**src/rtl/serializer_buffered.sv**
```systemverilog
// Double-buffered parallel-to-serial converter.
// A one-word holding register decouples the upstream handshake from the shifter,
// so a queued word moves into the shifter on the same edge the previous word's
// last bit is consumed and the serial stream continues without an idle cycle.
module serializer_buffered #(
    parameter int   DATA_WIDTH = 8,
    parameter logic IDLE_BIT   = 1'b0
) (
    input  logic                  CLK,
    input  logic                  RST,
    input  logic [DATA_WIDTH-1:0] P_DATA,
    input  logic                  DATA_VALID,
    output logic                  DATA_READY,
    input  logic                  MSB_FIRST,
    input  logic                  SER_EN,
    input  logic                  ABORT,
    output logic                  SER_OUT,
    output logic                  SER_DONE,
    output logic                  BUSY
);

    localparam int CW = (DATA_WIDTH > 1) ? $clog2(DATA_WIDTH) : 1;
    localparam logic [CW-1:0] LAST_CNT = CW'(DATA_WIDTH - 1);

    // Stage 1: holding register
    logic [DATA_WIDTH-1:0] hold_reg_q, hold_reg_d;
    logic                  hold_msb_q, hold_msb_d;
    logic                  hold_vld_q, hold_vld_d;

    // Stage 2: shifter
    logic [DATA_WIDTH-1:0] sh_reg_q, sh_reg_d;
    logic                  sh_msb_q, sh_msb_d;
    logic                  sh_vld_q, sh_vld_d;
    logic [CW-1:0]         bit_cnt_q, bit_cnt_d;

    logic accept;
    logic consume;
    logic last;
    logic load;

    // Handshake and shifter events; ABORT masks everything so a flush wins outright
    always_comb begin
        DATA_READY = ~hold_vld_q & ~ABORT;
        accept     = DATA_VALID & DATA_READY;
        consume    = SER_EN & sh_vld_q & ~ABORT;
        last       = consume & (bit_cnt_q == LAST_CNT);
        load       = (~sh_vld_q | last) & hold_vld_q & ~ABORT;
        SER_DONE   = last;
        BUSY       = hold_vld_q | sh_vld_q;
        SER_OUT    = sh_vld_q ? (sh_msb_q ? sh_reg_q[DATA_WIDTH-1] : sh_reg_q[0]) : IDLE_BIT;
    end

    // Next-state for both stages; bit order of the word in flight is fixed by sh_msb
    always_comb begin
        hold_reg_d = hold_reg_q;
        hold_msb_d = hold_msb_q;
        hold_vld_d = hold_vld_q;
        sh_reg_d   = sh_reg_q;
        sh_msb_d   = sh_msb_q;
        sh_vld_d   = sh_vld_q;
        bit_cnt_d  = bit_cnt_q;

        if (ABORT) begin
            hold_vld_d = 1'b0;
            sh_vld_d   = 1'b0;
            bit_cnt_d  = '0;
        end else begin
            if (consume && !last) begin
                sh_reg_d  = sh_msb_q ? (sh_reg_q << 1) : (sh_reg_q >> 1);
                bit_cnt_d = bit_cnt_q + CW'(1);
            end

            if (load) begin
                sh_reg_d   = hold_reg_q;
                sh_msb_d   = hold_msb_q;
                sh_vld_d   = 1'b1;
                bit_cnt_d  = '0;
                hold_vld_d = 1'b0;
            end else if (last) begin
                sh_vld_d  = 1'b0;
                bit_cnt_d = '0;
            end

            // Accept only happens with the holding register empty, so it never collides with load
            if (accept) begin
                hold_reg_d = P_DATA;
                hold_msb_d = MSB_FIRST;
                hold_vld_d = 1'b1;
            end
        end
    end

    // State registers with asynchronous active-low reset
    always_ff @(posedge CLK or negedge RST) begin
        if (!RST) begin
            hold_reg_q <= '0;
            hold_msb_q <= 1'b0;
            hold_vld_q <= 1'b0;
            sh_reg_q   <= '0;
            sh_msb_q   <= 1'b0;
            sh_vld_q   <= 1'b0;
            bit_cnt_q  <= '0;
        end else begin
            hold_reg_q <= hold_reg_d;
            hold_msb_q <= hold_msb_d;
            hold_vld_q <= hold_vld_d;
            sh_reg_q   <= sh_reg_d;
            sh_msb_q   <= sh_msb_d;
            sh_vld_q   <= sh_vld_d;
            bit_cnt_q  <= bit_cnt_d;
        end
    end

endmodule

```
**config.mk**
```make
export PLATFORM = asap7
export DESIGN_NAME = serializer_buffered
export DESIGN_NICKNAME = d
export VERILOG_FILES = /design/src/rtl/serializer_buffered.sv
export SDC_FILE = /design/constraint.sdc
export NUM_CORES = 1
export LEC_CHECK = 0
export BUFFER_PORTS_ARGS = -buffer_cell BUFx2_ASAP7_75t_R
export CAP_MARGIN = 20
export CORE_UTILIZATION = 32
export CORNER = TC
export DETAILED_ROUTE_END_ITERATION = 7
export GPL_TIMING_DRIVEN = 0
export SLEW_MARGIN = 20
export SYNTH_ARGS = -nofsm -noshare
export SYNTH_HDL_FRONTEND = slang
export SYNTH_SLANG_ARGS = --single-unit
export TNS_END_PERCENT = 20
```
**constraint.sdc**
```tcl
# times in ps, capacitances in fF
create_clock -name CLK -period 370 [get_ports CLK]
set_input_delay 37 -clock CLK [delete_from_list [all_inputs] [get_ports CLK]]
set_output_delay 37 -clock CLK [all_outputs]
set_load 5 [all_outputs]
```
**asap7_excerpts/config.mk**
```make
# Excerpt of asap7/config.mk
# The design's config.mk overrides what is set with ?=.
export DONT_USE_CELLS          = *x1p*_ASAP7* *xp*_ASAP7*
export DONT_USE_CELLS          += SDF* ICG*
export IO_PLACER_H             ?= M4
export IO_PLACER_V             ?= M5
export MIN_ROUTING_LAYER       ?= M2
export MIN_CLK_ROUTING_LAYER   ?= M4
export MAX_ROUTING_LAYER       ?= M7
```
**asap7_excerpts/tech.lef**
```lef
# Excerpt of asap7/lef/asap7_tech_1x_201209.lef
LAYER M2
  TYPE ROUTING ;
  DIRECTION HORIZONTAL ;
  WIDTH 0.018 ;
  PITCH 0.045 0.036 ;
END M2
LAYER M3
  TYPE ROUTING ;
  DIRECTION VERTICAL ;
  PITCH 0.036 ;
  WIDTH 0.018 ;
END M3
LAYER M4
  TYPE ROUTING ;
  DIRECTION HORIZONTAL ;
  PITCH 0.048 ;
  WIDTH 0.024 ;
END M4
LAYER M5
  TYPE ROUTING ;
  DIRECTION VERTICAL ;
  PITCH 0.048 ;
  WIDTH 0.024 ;
END M5
LAYER M6
  TYPE ROUTING ;
  DIRECTION HORIZONTAL ;
  PITCH 0.064 ;
  WIDTH 0.032 ;
END M6
LAYER M7
  TYPE ROUTING ;
  DIRECTION VERTICAL ;
  PITCH 0.064 ;
  WIDTH 0.032 ;
  TYPE ROUTING ;
  DIRECTION VERTICAL ;
END M7
# Excerpt of asap7/lef/asap7sc7p5t_28_R_1x_220121a.lef
SITE asap7sc7p5t
  CLASS CORE ;
  SIZE 0.054 BY 0.270 ;
END asap7sc7p5t
```
**asap7_excerpts/setRC.tcl**
```tcl
# Excerpt of asap7/setRC.tcl
# kohm/um and fF/um, for estimates until the routed wires are extracted.
set_layer_rc -layer M2 -resistance 4.62311E-02 -capacitance 1.84542E-01
set_layer_rc -layer M3 -resistance 3.63251E-02 -capacitance 1.53955E-01
set_layer_rc -layer M4 -resistance 2.03083E-02 -capacitance 1.89434E-01
set_layer_rc -layer M5 -resistance 1.93005E-02 -capacitance 1.71593E-01
set_layer_rc -layer M6 -resistance 1.18619E-02 -capacitance 1.76146E-01
set_layer_rc -layer M7 -resistance 1.25311E-02 -capacitance 1.47030E-01
set_wire_rc -signal -resistance 3.23151E-02 -capacitance 1.73323E-01
set_wire_rc -clock -resistance 5.13971E-02 -capacitance 1.44549E-01
```
**asap7_excerpts/cells.lib**
```liberty
/* Parts of the Liberty data used for synthesis and timing (excerpt, values as in the source). It
   holds, for a selection of cell families, the type with the most total area after synthesis. It
   also covers part of the worst setup path after layout. Delay tables are given for some arcs of
   that path, cut to the rows and columns near its slews and loads. The other tables are samples,
   cut to their first index points. All files have the units and conditions of the first. Other
   cells, attributes and tables are omitted. */
/* asap7/lib/NLDM/asap7sc7p5t_AO_RVT_TT_nldm_211120.lib.gz */
library (asap7sc7p5t_AO_RVT_TT_nldm_211120) {
  delay_model : table_lookup;
  capacitive_load_unit (1,ff);
  leakage_power_unit : "1pW";
  time_unit : "1ps";
  voltage_unit : "1V";
  nom_temperature : 25;
  nom_voltage : 0.7;
  operating_conditions (PVT_0P7V_25C) {
    process : 1;
    temperature : 25;
    voltage : 0.7;
  }
  cell (AO21x1_ASAP7_75t_R) {
    area : 0.08748;
    leakage_power () {
      value : 121.333;
    }
    pin (Y) {
      direction : output;
      function : "(A1 * A2) + (B)";
    }
    pin (A1) {
      direction : input;
      capacitance : 0.556025;
    }
    pin (A2) {
      direction : input;
      capacitance : 0.57002;
    }
    pin (B) {
      direction : input;
      capacitance : 0.570737;
    }
  }
}
/* asap7/lib/NLDM/asap7sc7p5t_INVBUF_RVT_TT_nldm_220122.lib.gz */
library (asap7sc7p5t_INVBUF_RVT_TT_nldm_211120) {
  lu_table_template (delay_template_7x7_x1) {
    variable_1 : input_net_transition;
    variable_2 : total_output_net_capacitance;
  }
  cell (BUFx2_ASAP7_75t_R) {
    area : 0.0729;
    pin (Y) {
      direction : output;
      function : "A";
      timing () {
        related_pin : "A";
        timing_sense : positive_unate;
        timing_type : combinational;
        cell_rise (delay_template_7x7_x1) {
          index_1 ("5, 10");
          index_2 ("1.44, 2.88, 5.76");
          values ( \
            "17.1391, 20.4947, 26.5415", \
            "18.9382, 22.2233, 28.3809" \
          );
        }
      }
    }
    pin (A) {
      direction : input;
      capacitance : 0.534279;
    }
  }
  cell (INVx1_ASAP7_75t_R) {
    area : 0.04374;
    pin (Y) {
      direction : output;
      function : "!A";
      timing () {
        related_pin : "A";
        timing_sense : negative_unate;
        timing_type : combinational;
        cell_rise (delay_template_7x7_x1) {
          index_1 ("10, 20, 40");
          index_2 ("0.72, 1.44");
          values ( \
            "8.69936, 11.6159", \
            "11.5932, 15.2686", \
            "15.6899, 20.6986" \
          );
        }
      }
    }
    pin (A) {
      direction : input;
      capacitance : 0.619928;
    }
  }
}
/* asap7/lib/NLDM/asap7sc7p5t_OA_RVT_TT_nldm_211120.lib.gz */
library (asap7sc7p5t_OA_RVT_TT_nldm_211120) {
  cell (OA31x2_ASAP7_75t_R) {
    area : 0.2187;
    leakage_power () {
      value : 191.122;
    }
    pin (Y) {
      direction : output;
      function : "(A1 * B1) + (A2 * B1) + (A3 * B1)";
    }
    pin (A1) {
      direction : input;
      capacitance : 0.881756;
    }
    pin (A2) {
      direction : input;
      capacitance : 0.886317;
    }
    pin (A3) {
      direction : input;
      capacitance : 1.06364;
    }
    pin (B1) {
      direction : input;
      capacitance : 0.5018;
    }
  }
}
/* asap7/lib/NLDM/asap7sc7p5t_SEQ_RVT_TT_nldm_220123.lib */
library (asap7sc7p5t_SEQ_RVT_TT_nldm_220123) {
  lu_table_template (delay_template_7x7) {
    variable_1 : input_net_transition;
    variable_2 : total_output_net_capacitance;
  }
  power_lut_template (passive_power_template_7x1) {
    variable_1 : input_transition_time;
  }
  cell (DFFASRHQNx1_ASAP7_75t_R) {
    area : 0.37908;
    leakage_power () {
      value : 288.555;
    }
    pin (QN) {
      direction : output;
      function : "IQN";
      timing () {
        related_pin : "CLK";
        timing_sense : non_unate;
        timing_type : rising_edge;
        cell_fall (delay_template_7x7) {
          index_1 ("10, 20, 40");
          index_2 ("1.44, 2.88, 5.76, 11.52");
          values ( \
            "59.8579, 68.9454, 82.3745, 103.994", \
            "63.2169, 72.3062, 85.7377, 107.359", \
            "68.8819, 77.9739, 91.4094, 113.046" \
          );
        }
      }
    }
    pin (CLK) {
      direction : input;
      capacitance : 0.462899;
      internal_power () {
        when : "(!D * !RESETN * !SETN * !QN)";
        rise_power (passive_power_template_7x1) {
          index_1 ("5, 10, 20");
          values ( \
            "0.267014, 0.264108, 0.259228" \
          );
        }
      }
    }
    pin (D) {
      direction : input;
      capacitance : 0.561679;
    }
    pin (RESETN) {
      direction : input;
      capacitance : 0.73979;
    }
    pin (SETN) {
      direction : input;
      capacitance : 1.07945;
    }
    ff (IQN,IQNN) {
      clear : "!SETN";
      clocked_on : "CLK";
      next_state : "!D";
      preset : "!RESETN";
    }
  }
}
/* asap7/lib/NLDM/asap7sc7p5t_SIMPLE_RVT_TT_nldm_211120.lib.gz */
library (asap7sc7p5t_SIMPLE_RVT_TT_nldm_211120) {
  lu_table_template (delay_template_7x7_x1) {
    variable_1 : input_net_transition;
    variable_2 : total_output_net_capacitance;
  }
  cell (NOR2x1_ASAP7_75t_R) {
    area : 0.08748;
    leakage_power () {
      value : 82.0628;
    }
    pin (Y) {
      direction : output;
      function : "(!A * !B)";
    }
    pin (A) {
      direction : input;
      capacitance : 1.00136;
    }
    pin (B) {
      direction : input;
      capacitance : 1.01718;
    }
  }
  cell (OR3x2_ASAP7_75t_R) {
    area : 0.10206;
    pin (Y) {
      direction : output;
      function : "(A) + (B) + (C)";
      timing () {
        related_pin : "A";
        timing_sense : positive_unate;
        timing_type : combinational;
        cell_fall (delay_template_7x7_x1) {
          index_1 ("20, 40, 80, 160");
          index_2 ("1.44, 2.88");
          values ( \
            "36.3587, 40.5017", \
            "42.4764, 46.6006", \
            "52.5045, 56.7362", \
            "66.9713, 71.4375" \
          );
        }
      }
    }
    pin (A) {
      direction : input;
      capacitance : 0.59146;
    }
    pin (B) {
      direction : input;
      capacitance : 0.551112;
    }
    pin (C) {
      direction : input;
      capacitance : 0.58047;
    }
  }
  cell (OR4x2_ASAP7_75t_R) {
    area : 0.11664;
    pin (Y) {
      direction : output;
      function : "(A) + (B) + (C) + (D)";
      timing () {
        related_pin : "D";
        timing_sense : positive_unate;
        timing_type : combinational;
        cell_fall (delay_template_7x7_x1) {
          index_1 ("10, 20");
          index_2 ("1.44, 2.88");
          values ( \
            "46.4845, 51.2015", \
            "48.3462, 53.0483" \
          );
        }
      }
    }
    pin (A) {
      direction : input;
      capacitance : 0.594252;
    }
    pin (B) {
      direction : input;
      capacitance : 0.551577;
    }
    pin (C) {
      direction : input;
      capacitance : 0.548324;
    }
    pin (D) {
      direction : input;
      capacitance : 0.565738;
    }
  }
}
```
Yosys cells after proc, flatten, opt, wreduce, memory -nomap -nowiden
Cells that the tools add are included.
{"block": "totals", "input_bits": 14, "output_inout_bits": 4, "register_bits": 23, "word_cells": 45, "ramBits": 0, "latch_bits": 0, "mem_bits_ro": 0, "memories": 0}
{"block": "classes", "add_sub_neg": 1, "n_reduce_logical": 9, "bitwise_logic": 12, "muxes": 15, "magnitude_cmp": 0, "n_mul": 0, "n_eq_ne": 1, "div": 0, "shifts": 0}
{"operator": "2-to-1 mux 8 bit", "count": 3}
{"operator": "2-to-1 mux 3 bit", "count": 4}
{"operator": "2-to-1 mux 1 bit", "count": 8}
{"operator": "bitwise AND 1 bit", "count": 7}
{"operator": "AND reduction 2 bit", "count": 3}
{"operator": "nonzero test 3 bit", "count": 2}
{"operator": "nonzero test 4 bit", "count": 1}
{"operator": "adder 3 x 1 -> 3 bit (second input constant)", "count": 1}
{"operator": "equality test 3 bit (second input constant)", "count": 1}
{"operator": "NOT 1 bit", "count": 3}
{"operator": "OR 1 bit", "count": 2}
{"operator": "nonzero test 2 bit", "count": 1}
{"operator": "logical AND 1 bit", "count": 1}
{"operator": "logical NOT 1 bit", "count": 1}

Depth between registers and ports, before layout
{"block": "depth", "ltp_word": 9, "depth_mapped": 5, "mapped_depth_nobuf": 4}

Least setup slack after synthesis
No wires, ideal clock.
{"block": "synth_timing", "path_kind": "register to register", "startpoint": "register sh_vld_q", "endpoint": "register sh_reg_q[7]", "t_arrival_ps": 219.5, "slack_ps": 131.4, "setup_ps": 19.1, "path_stages_with_launch": 6, "period_less_slack_ps": 238.6, "path_buffers": 1, "cell_sequence": "DFFASRHQNx1 INVx1 AND4x2 BUFx6f AND3x1 OA31x2"}
{"block": "synth_between", "elab_chain_len": 8}
{"element": "from (decl)", "line_no": "33", "rtl": "logic sh_vld_q, sh_vld_d;"}
{"element": "from (signal assigned)", "line_no": "109", "rtl": "sh_vld_q <= sh_vld_d;"}
{"element": "bitwise AND 1 bit (2 in series)", "line_no": "45", "rtl": "consume = SER_EN & sh_vld_q & ~ABORT;"}
{"element": "bitwise AND 1 bit", "line_no": "46", "rtl": "last = consume & (bit_cnt_q == LAST_CNT);"}
{"element": "OR 1 bit", "line_no": "47", "rtl": "load = (~sh_vld_q | last) & hold_vld_q & ~ABORT;"}
{"element": "bitwise AND 1 bit (2 in series)", "line_no": "47"}
{"element": "nonzero test 2 bit (no line)"}
{"element": "AND reduction 2 bit (no line)"}
{"element": "to (signal assigned)", "line_no": "107", "rtl": "sh_reg_q <= sh_reg_d;"}
{"element": "to (decl)", "line_no": "31", "rtl": "logic [DATA_WIDTH-1:0] sh_reg_q, sh_reg_d;"}
Parallel ways exist; a longest one is shown, timed or not.
A chain may end at the register's enable or synchronous reset.

Final worst setup path
{"block": "layout_timing", "startpoint": "register bit_cnt_q[0]", "endpoint": "output port SER_DONE"}
{"block": "layout_between", "elab_chain_len": 2}
{"element": "from (decl)", "line_no": "34", "rtl": "logic [CW-1:0] bit_cnt_q, bit_cnt_d;"}
{"element": "from (signal assigned)", "line_no": "110", "rtl": "bit_cnt_q <= bit_cnt_d;"}
{"element": "equality test 3 bit", "line_no": "46"}
{"element": "bitwise AND 1 bit", "line_no": "46"}
{"element": "to (decl)", "line_no": "18", "rtl": "output logic SER_DONE,"}
No other way between the ends.

Use of the excerpt's cells after synthesis
{"lib_cell": "DFFASRHQNx1", "count": 23, "area_um2": 8.719}
{"lib_cell": "OA31x2", "count": 9, "area_um2": 1.968}
{"lib_cell": "NOR2x1", "count": 17, "area_um2": 1.487}
{"lib_cell": "AO21x1", "count": 10, "area_um2": 0.875}
{"lib_cell": "INVx1", "count": 20, "area_um2": 0.875}
{"lib_cell": "BUFx2", "count": 2, "area_um2": 0.146}
{"lib_cell": "OR4x2", "count": 1, "area_um2": 0.117}
{"lib_cell": "OR3x2", "count": 1, "area_um2": 0.102}
{"lib_cell": "other types (16)", "count": 47, "area_um2": 4.666}
{"lib_cell": "all cells", "count": 130, "area_um2": 18.954}

Cell delays on the worst setup path of the routed design
Loads are pin plus wire capacitance. Wire resistance can move a delay away from a plain table lookup.
{"block": "layout_path_start", "path_kind": "register to output", "launch_clock_arrival_ps": 47.1}
{"lib_cell": "DFFASRHQNx1", "pins": "CLK->QN", "edge_in_out": "rise->fall", "wire_delay_in_ps": 0.0, "input_transition_ps": 37.9, "fanout": 4, "load_fF": 3.56, "arc_delay_ps": 80.3}
{"lib_cell": "OR3x2", "pins": "A->Y", "edge_in_out": "fall->fall", "wire_delay_in_ps": 0.5, "input_transition_ps": 43.8, "fanout": 3, "load_fF": 2.55, "arc_delay_ps": 46.5}
{"lib_cell": "OR4x2", "pins": "D->Y", "edge_in_out": "fall->fall", "wire_delay_in_ps": 0.3, "input_transition_ps": 18.9, "fanout": 1, "load_fF": 0.69, "arc_delay_ps": 45.7}
{"lib_cell": "INVx1", "pins": "A->Y", "edge_in_out": "fall->rise", "wire_delay_in_ps": 0.1, "input_transition_ps": 14.6, "fanout": 1, "load_fF": 0.56, "arc_delay_ps": 9.3}
{"lib_cell": "BUFx2", "pins": "A->Y", "edge_in_out": "rise->rise", "wire_delay_in_ps": 0.0, "input_transition_ps": 9.6, "fanout": 1, "load_fF": 5.22, "arc_delay_ps": 26.8}
{"block": "layout_path_end", "t_arrival_ps": 257.1, "t_required_ps": 333.0, "slack_ps": 75.9}

==> impl_metrics.ini <==
[status]
status = finished, final reports clean

[sta]
fin_skew_ps = 4.80
tightest_slew_ps = 98.7
hold_viol = 0
fmax_mhz = 3400
fin_crit_ps = 294
rsz0062_at_grt = false
period_share_pct = 79.5
max_slew_margin_pct = 69.2
drv_slew = 0
setup_violations = 0
fin_tns_setup_ps = 0

[synth]
yosysUniqueCellTypes = 24
yosysWarnings = 1
syn_area_um2 = 19.0
ys_seq_elements = 23
syn_inst = 130
synth_top_area_share_pct = 46.0
synthTopCellsByArea = DFFASRHQNx1, OA31x2, NOR2x1
synth_area_per_cell_um2 = 0.146
synth_largest_area_cell = DFFASRHQNx1
synth_sequential_area_ratio_pct = 46.0

[die]
die_area_um2 = 94.0
fp.dieH_um = 9.70
start_util_pct = 32.7
io_pins = 18
die_x_um = 9.70
fp-row-count = 28
core-area_um2 = 58.0

[worst_setup_path]
cp-start-kind = register
crit_type = reg2out
crit_arrival_ps = 257
end_kind = output pin
critPathMaxFanout = 4
crit_required_ps = 333

[cells_and_area]
syn_to_final_growth_pct = 25.6
layout-drive-gt1-share_pct = 35.0
n_fill_cell = 301
final_core_util_pct = 41.1
final_cells = 239
nets = 198
antennaDiodeCount = 0
design_area_um2 = 23.8

[global_routing]
m2_usage_pct = 9.58
grt_overflow = 0
use_m3_pct = 7.45
busiest_layer = M2
use_m4_pct = 1.48
grt_use_total_pct = 4.03
grt_pass1_wl_um = 506
grt_max_degree = 24
grt_pass1_vias = 1204

[drt]
avgRoutedWirePerCell_um = 1.21
drt_pass1_iterations = 3
drt_iter0_markers = 39
drcViolationCount = 0
via_per_inst = 5.12
wl_um = 290
ant_nets = 0
vias = 1223

[power_and_ir_drop]
p_leak_nw = 14.8
power.density_mw_per_mm2 = 8140
total_power_uw = 194
ir_worst_vdd_mv = 1.97

[place]
place_area_um2 = 22.8
io_buffers = 17
dp.final_hpwl_um = 215
place_inst = 225
routabilityCongestion = 0.515

[clock_tree]
path_clk_slew_ps = 39
post-cts-setup-buffers = 0
cts.htree.levels = 1
numCtsBuffers = 3
cts_tree = done
clkSinkCount = 23
cts_max_path_buffers = 2
clkLatencyLatePin_ps = 48
cts.repair.resized = 0
cts_root_buffer = BUFx2

[min_path]
hold_class = in2async

[job]
cap_violations = 0
[placed cells by master, fill, tap and decap left out, drive strengths merged]
master,n
OAI21,1
OA31,9
OR4,2
AND3,5
OR2,1
AND2,2
OA211,7
OR3,10
NAND2,9
DFFASRHQN,23
BUF,37
INV,20
AND4,1
AOI21,1
NOR2,18
AO21,10
OA21,3
TIEHI,23
XOR2,1
[Yosys cell counts]
cell type / instances
DFFASRHQNx1: 23
OA211x2: 7
OR3x2: 1
OAI21x1: 1
OA21x2: 3
INVx1: 20
AND4x2: 1
OR3x1: 9
BUFx3: 2
BUFx6f: 2
NAND2x1: 9
BUFx2: 2
AOI21x1: 1
OR4x2: 1
OA31x2: 9
AND2x2: 2
NOR2x1: 17
AO21x1: 10
OR2x2: 1
AND3x1: 5
NOR2x2: 1
OR4x1: 1
XOR2x2: 1
TIEHIx1: 1
[where the power goes]
part,internal (mW),leakage [nW],switching [mW],total (mW)
combinational,0.0340,10.6,0.0321,0.0661
sequential,0.0810,3.93,0.0140,0.0950
clock,0.0111,0.273,0.0218,0.0328
[worst max-delay path, stage by stage, from the launching register on]
cell and delay, ps:
DFFASRHQNx1 80, OR3x2 46, OR4x2 46, INVx1 9, BUFx2 27
[area by class of cell]
type                    instances  area (µm²)  area share (%)
repair buffers                 27        1.97            8.27
flip-flops and latches         23        8.72            36.6
tie cells                      23        1.01            4.23
well taps                      56        1.63            6.86
multi-input cells              80        8.70            36.6
plain buffers                   6       0.612            2.57
clock buffers                   4       0.292            1.22
inverters                      20       0.875            3.67
[sequential cells by signal, indices dropped and copies added, names as in the netlist]
register and cells:
hold_msb_q 1, sh_msb_q 1, sh_reg_q 8, bit_cnt_q 3, hold_reg_q 8, hold_vld_q 1
sh_vld_q 1
[final timing paths]
| kind | from | end | slack, ps | cells past startpoint |
|---|---|---|---|---|
| worst max-delay path | bit_cnt_q[0] | SER_DONE | 76 | 4 |
| worst min register to register | hold_msb_q | sh_msb_q | 58 | 1 |
| min in group CLK | P_DATA[5] | hold_reg_q[5] | 17 | 3 |
| worst min-delay path | RST | hold_reg_q[6] | 11 | 2 |
| worst max register to register | sh_vld_q | sh_reg_q[7] | 111 | 5 |
| max in group asynchronous | RST | sh_msb_q | 333 | 2 |
[per-layer routing]
layer  wire length (µm)  vias up
M1                    -      513
M2                  131      656
M3                  133       42
M4                   17       12
M5                    8        0
M6                    0        0
M7                    0        -
[kinds of logic (layout without fill, tap and decap cells)]
logic type / after synthesis / count (layout) / share of synthesized area (%)
buffers and inverters: 26 / 57 / 7.85
AO/OA/AOI/OAI: 31 / 31 / 22.2
AND/OR/NAND/NOR: 48 / 48 / 22.9
flip-flops: 23 / 23 / 46.0
XOR/XNOR: 1 / 1 / 0.846
other: 1 / 23 / 0.231
[stage by stage]
step | worst slack (ps) | hold WS (ps)
floorplan | 131 | 15.8
global placement | 116 | 56.8
detailed placement | 115 | 56.9
CTS | 73.8 | 0.133
global route | 66.3 | 13.6
finish | 75.9 | 11.1
[timing repair]
action / 4_1_cts / 5_1_grt
endpoints found under the setup margin: 0 / 0
hold endpoints to repair: 27 / 5
hold buffers: 5 / 5
Note: power is estimated with default switching activity, not from simulation.
